<file path="src/rtl/controlador_de_io.sv">
// controlador_de_io
// Sequential companion to the combinational control unit. Carries out the I/O
// side effects of the WAIT, INPUT and OUTPUT opcodes:
//   - WAIT   (ler_da_entrada):   stalls the PC until the user presses and
//            releases the push-button, then captures the switch value.
//   - INPUT  (confirma_entrada): presents the captured value to the register
//            write mux in the same cycle (never stalls).
//   - OUTPUT (print):            latches dado_reg for the display driver.
//
// Ports:
//   clock            in   system clock, all state on its rising edge
//   reset            in   asynchronous reset, active-low
//   ler_da_entrada   in   WAIT decoded
//   confirma_entrada in   INPUT decoded
//   print            in   OUTPUT decoded
//   botao            in   raw push-button, active-high, asynchronous
//   chaves           in   raw switch bus [LARGURA_CHAVES-1:0]
//   dado_reg         in   register-file read value for OUTPUT [31:0]
//   stall            out  freeze PC / suppress writeback while high
//   dado_entrada     out  value for the register write mux on INPUT [31:0]
//   saida_display    out  last printed value [31:0]
//   saida_valida     out  sticky: at least one OUTPUT since reset
//   aguardando       out  LED: waiting for the user to press the button
//   num_entradas     out  count of confirmed WAITs, wraps 255->0 [7:0]

module controlador_de_io #(
  parameter int unsigned LARGURA_CHAVES  = 16,
  parameter int unsigned DEBOUNCE_CICLOS = 50000
) (
  input  logic                      clock,
  input  logic                      reset,
  input  logic                      ler_da_entrada,
  input  logic                      confirma_entrada,
  input  logic                      print,
  input  logic                      botao,
  input  logic [LARGURA_CHAVES-1:0] chaves,
  input  logic [31:0]               dado_reg,
  output logic                      stall,
  output logic [31:0]               dado_entrada,
  output logic [31:0]               saida_display,
  output logic                      saida_valida,
  output logic                      aguardando,
  output logic [7:0]                num_entradas
);

  localparam int unsigned     CW      = (DEBOUNCE_CICLOS > 1) ? $clog2(DEBOUNCE_CICLOS) : 1;
  localparam logic [CW-1:0]   CNT_MAX = CW'(DEBOUNCE_CICLOS - 1);

  localparam logic [1:0] OCIOSO        = 2'd0;
  localparam logic [1:0] ESPERA_APERTO = 2'd1;
  localparam logic [1:0] ESPERA_SOLTAR = 2'd2;
  localparam logic [1:0] CONCLUI       = 2'd3;

  // ---------------------------------------------------------------------------
  // Button path: 2-FF synchroniser + debouncer + rising-edge detector
  // ---------------------------------------------------------------------------
  logic          sync1_q, sync2_q;
  logic          botao_limpo_q, botao_limpo_d;
  logic          botao_limpo_prev_q;
  logic [CW-1:0] cnt_q, cnt_d;
  logic          subida;

  always_ff @(posedge clock or negedge reset) begin
    if (!reset) begin
      sync1_q            <= 1'b0;
      sync2_q            <= 1'b0;
      botao_limpo_q      <= 1'b0;
      botao_limpo_prev_q <= 1'b0;
      cnt_q              <= '0;
    end else begin
      sync1_q            <= botao;
      sync2_q            <= sync1_q;
      botao_limpo_q      <= botao_limpo_d;
      botao_limpo_prev_q <= botao_limpo_q;
      cnt_q              <= cnt_d;
    end
  end

  // The counter measures how long the synced level has disagreed with the
  // debounced level; any agreement restarts the measurement. The toggle edge
  // is the one at which the count already equals DEBOUNCE_CICLOS-1, giving
  // exactly DEBOUNCE_CICLOS consecutive mismatching cycles.
  always_comb begin
    botao_limpo_d = botao_limpo_q;
    cnt_d         = '0;
    if (sync2_q != botao_limpo_q) begin
      if (cnt_q == CNT_MAX) begin
        botao_limpo_d = ~botao_limpo_q;
      end else begin
        cnt_d = cnt_q + 1'b1;
      end
    end
  end

  assign subida = botao_limpo_q & ~botao_limpo_prev_q;

  // ---------------------------------------------------------------------------
  // WAIT sequencing FSM, capture register and confirmed-WAIT counter
  // ---------------------------------------------------------------------------
  logic [1:0]  estado_q, estado_d;
  logic [31:0] dado_capturado_q, dado_capturado_d;
  logic [7:0]  num_entradas_q, num_entradas_d;

  always_ff @(posedge clock or negedge reset) begin
    if (!reset) begin
      estado_q         <= OCIOSO;
      dado_capturado_q <= '0;
      num_entradas_q   <= '0;
    end else begin
      estado_q         <= estado_d;
      dado_capturado_q <= dado_capturado_d;
      num_entradas_q   <= num_entradas_d;
    end
  end

  // Only a rising edge seen while already in ESPERA_APERTO counts, so a button
  // that is held when the WAIT arrives needs a release and a fresh press.
  always_comb begin
    estado_d         = estado_q;
    dado_capturado_d = dado_capturado_q;
    num_entradas_d   = num_entradas_q;
    unique case (estado_q)
      OCIOSO: begin
        if (ler_da_entrada) estado_d = ESPERA_APERTO;
      end
      ESPERA_APERTO: begin
        if (subida) begin
          dado_capturado_d = 32'(chaves);
          num_entradas_d   = num_entradas_q + 8'd1;
          estado_d         = ESPERA_SOLTAR;
        end
      end
      ESPERA_SOLTAR: begin
        if (!botao_limpo_q) estado_d = CONCLUI;
      end
      CONCLUI: begin
        estado_d = OCIOSO;
      end
      default: estado_d = OCIOSO;
    endcase
  end

  // Stall is asserted in the very cycle a WAIT is decoded in OCIOSO so the PC
  // never slips past it; CONCLUI releases it for exactly one edge.
  assign stall = ((estado_q == OCIOSO) && ler_da_entrada)
              || (estado_q == ESPERA_APERTO)
              || (estado_q == ESPERA_SOLTAR);

  assign aguardando   = (estado_q == ESPERA_APERTO);
  assign dado_entrada = confirma_entrada ? dado_capturado_q : '0;
  assign num_entradas = num_entradas_q;

  // ---------------------------------------------------------------------------
  // OUTPUT: display latch and sticky valid flag (independent of stall)
  // ---------------------------------------------------------------------------
  logic [31:0] saida_display_q, saida_display_d;
  logic        saida_valida_q, saida_valida_d;

  always_ff @(posedge clock or negedge reset) begin
    if (!reset) begin
      saida_display_q <= '0;
      saida_valida_q  <= 1'b0;
    end else begin
      saida_display_q <= saida_display_d;
      saida_valida_q  <= saida_valida_d;
    end
  end

  always_comb begin
    saida_display_d = saida_display_q;
    saida_valida_d  = saida_valida_q;
    if (print) begin
      saida_display_d = dado_reg;
      saida_valida_d  = 1'b1;
    end
  end

  assign saida_display = saida_display_q;
  assign saida_valida  = saida_valida_q;

endmodule

</file>
<file path="config.mk">
export PLATFORM = ihp-sg13g2
export DESIGN_NAME = controlador_de_io
export DESIGN_NICKNAME = d
export VERILOG_FILES = /design/src/rtl/controlador_de_io.sv
export SDC_FILE = /design/constraint.sdc
export NUM_CORES = 1
export LEC_CHECK = 0
export ABC_AREA = 0
export ABC_CLOCK_PERIOD_IN_PS = 1600
export BUFFER_PORTS_ARGS = -buffer_cell sg13g2_buf_2
export CAP_MARGIN = 20
export CORE_MARGIN = 20
export CORE_UTILIZATION = 40
export CTS_BUF_LIST = sg13g2_buf_4
export CTS_CLUSTER_DIAMETER = 80
export DETAILED_ROUTE_END_ITERATION = 8
export GPL_ROUTABILITY_DRIVEN = 0
export PLACE_DENSITY = 0.73
export RECOVER_POWER = 50
export SKIP_CTS_REPAIR_TIMING = 1
export SYNTH_ARGS = -nofsm -noshare
export SYNTH_HDL_FRONTEND = slang
export SYNTH_SLANG_ARGS = --single-unit
</file>
<file path="constraint.sdc">
create_clock -name clock -period 1.6 [get_ports clock]
set_clock_uncertainty 0.1 [all_clocks]
set_input_delay 0.24 -clock clock [delete_from_list [all_inputs] [get_ports clock]]
set_output_delay 0.24 -clock clock [all_outputs]
set_load 0.02 [all_outputs]
</file>
==> impl_metrics.py <==
metrics = {
    "outcome": {
        "status": "finished, violations left",
        "violations": "max-fanout violations",
    },
    "worst_setup_path": {
        "cpMostUsedCell": "buf_1",
        "rr_startpoint": "cnt_q[1]",
        "start_kind": "flop",
        "reg2reg_depth": 6,
        "cp_cell_sequence": "nand4_1, buf_1, buf_1, nor4_1, xnor2_1, nor2_1",
        "crit_fanout": 7,
        "worstPathArrival_ps": 1280,
        "cp_data_required_time_ps": 1670,
        "max_stage_delay_ps": 230,
        "r2r_end": "cnt_q[15]",
        "crit_start": "cnt_q[1]",
        "slowest_stage": "dfrbpq_1",
        "endpoint_kind": "flop",
        "endpoint": "cnt_q[15]",
        "r2r_slack_ps": 380,
        "path_class": "flop to flop",
    },
    "finish": {
        "final_util": 0.502,
        "drive_above_1_share": 0.320,
        "fillers": 822,
        "area_growth_pct": 22.4,
        "nNetsFinal": 467,
        "antennaDiodeCount": 0,
        "fin_cells": 412,
    },
    "synth": {
        "synth_top_flop_cell": "dfrbpq_1",
        "synth_top_area_frac": 0.633,
        "yosys-top-cells-count": "dfrbpq_1 (79), mux2_1 (49), buf_1 (22)",
        "avgSynthCellArea_sq_um": 23.3,
        "ys_types": 24,
        "yosys-top-cells-area": "dfrbpq_1 (63%), mux2_1 (15%), xnor2_1 (4.3%)",
        "yosysWarnings": 1,
        "ys_seq_elements": 79,
        "synth_top_area_cell": "dfrbpq_1",
        "synthesis.area_sq_um": 6120,
        "syn_inst": 262,
        "synth_most_common_cell": "dfrbpq_1",
        "ys_seq_area_frac": 0.633,
    },
    "timing": {
        "period_minus_slack_ps": 1220,
        "drv_fanout": 1,
        "whs_ps": 46.4,
        "slew_headroom": 0.889,
        "setup_tns_ps": 0,
        "finalSetupViolCount": 0,
        "drv_slew": 0,
        "fin_crit_sh": 0.761,
        "rsz0062_at_grt": "false",
        "hold_viol": 0,
        "tightest_slew_ps": 279,
        "fmax_mhz": 822,
    },
    "route": {
        "detail_route.vias_per_cell": 5.33,
        "drt-total-wl_microns": 11200,
        "ant_nets": 0,
        "dr_total_vias": 2197,
        "drc_errors": 0,
        "drtPass1Iterations": 4,
        "drtIter0Drc": 39,
        "avgRoutedWirePerCell_microns": 27.3,
    },
    "placement": {
        "portBuffers": 112,
        "hpwl_microns": 9250,
        "dp_cells": 393,
    },
    "power": {
        "p_sw_mw": 0.588,
        "power.share.combinational": 0.074,
        "sw_frac_of_total": 0.153,
        "p_leak_nw": 511,
        "ir_drop_v": 0.00425,
        "power.share.clock": 0.207,
        "sequentialPowerShare": 0.719,
        "power.total_mw": 3.84,
        "powerDensity_nw_per_um2": 513,
        "intPower_mw": 3.25,
    },
    "clock_network": {
        "cts_tree": "done",
        "insertion_delay_ps": 280,
        "cts_made_buffers": 17,
        "cts_root_buf": "buf_4",
        "cts_buffer_depth": 2,
        "clock-sinks": 79,
        "cts_max_level": 4,
        "path_clk_slew_ps": 40,
    },
    "global_routing": {
        "grt_pass1_wl_microns": 16700,
        "antenna_found_initial": 0,
        "gr-total-overflow": 0,
        "grt_max_degree": 17,
        "grt_usage": 0.0566,
        "grt_pass1_vias": 2442,
    },
    "floorplanning": {
        "start_util": 0.410,
        "ios": 129,
        "die_h_microns": 164,
        "taps": 0,
        "die_area_sq_um": 26800,
        "fp.dieW_microns": 164,
        "core-area_sq_um": 14900,
        "floorplan.rows": 32,
    },
    "worst_hold_path": {
        "hold_start": "dado_reg[24]",
        "hold_class": "primary input to flop",
    },
    "run": {
        "cap_violations": 0,
    },
}
final cells by class:
type	instances	area (sq um)	area share
sequential	79	3870	0.517
multi-input combinational	154	1990	0.266
timing repair buffer	143	1250	0.166
clock buffer	17	247	0.0330
tie	16	116	0.0155
inverter	2	10.9	0.00145
clock inverter	1	5.44	0.000727
worst max-delay path: cells and delay by family (launching register included):
kind	cells	cell delay, ps
flops	1	230
buf+inv	2	290
xor+xnor	1	130
simple gates	3	360
power groups by stage:
stage	Sequential (mW)	Clock (mW)	Combinational (mW)
2_1_floorplan	2.84	0	0.0919
3_3_place_gp	2.79	0	0.285
3_5_place_dp	2.80	0	0.288
4_1_cts	2.76	0.825	0.289
5_1_grt	2.77	0.895	0.307
6_report	2.76	0.797	0.283
flip-flops by register name (all words and copies together) (netlist names):
| register | flops |
|---|---|
| saida_display | 32 |
| sync1_q | 1 |
| botao_limpo_q | 1 |
| cnt_q | 16 |
| botao_limpo_prev_q | 1 |
| saida_valida | 1 |
| sync2_q | 1 |
| dado_capturado_q | 16 |
| estado_q | 2 |
| num_entradas | 8 |
through the flow:
stage	area, sq um	worst slack (ps)
after floorplan	6230	497
after global placement	7250	422
after detailed placement	7250	379
after CTS	7500	380
after global routing	7490	266
final	7490	383
kinds of logic after synthesis:
logic type	count (synthesis)	synth area share
xor+xnor	24	0.0570
compound gates	3	0.00623
buf+inv	28	0.0403
flops	79	0.633
mux	49	0.145
other cells	1	0.00119
simple gates	78	0.117
metal layers:
metal,wire length [microns],global-route usage,up-vias
Metal3,5400,0.0989,6
Metal1,-,-,1218
Metal4,23,0,0
Metal2,5810,0.131,973
Metal5,0,0,-
worst min-delay path by stage:
stage                                   end  slack (ps)  depth (start not counted)
final                     saida_display[24]          50                          2
after global placement              sync2_q          80                          0
after floorplan                     sync2_q          80                          0
after global routing      saida_display[20]           8                          2
after CTS                           sync1_q         -70                          1
after detailed placement            sync2_q          90                          0
layout by cell type (no fill, tap or decap), drive strengths merged, types with 6 or more instances in the layout:
master / count
buf: 159
dfrbpq: 79
mux2: 49
and2: 19
xnor2: 18
nor2: 18
tielo: 16
nand2: 10
xor2: 6
nor4: 6
(Power assumes the default switching activity.)
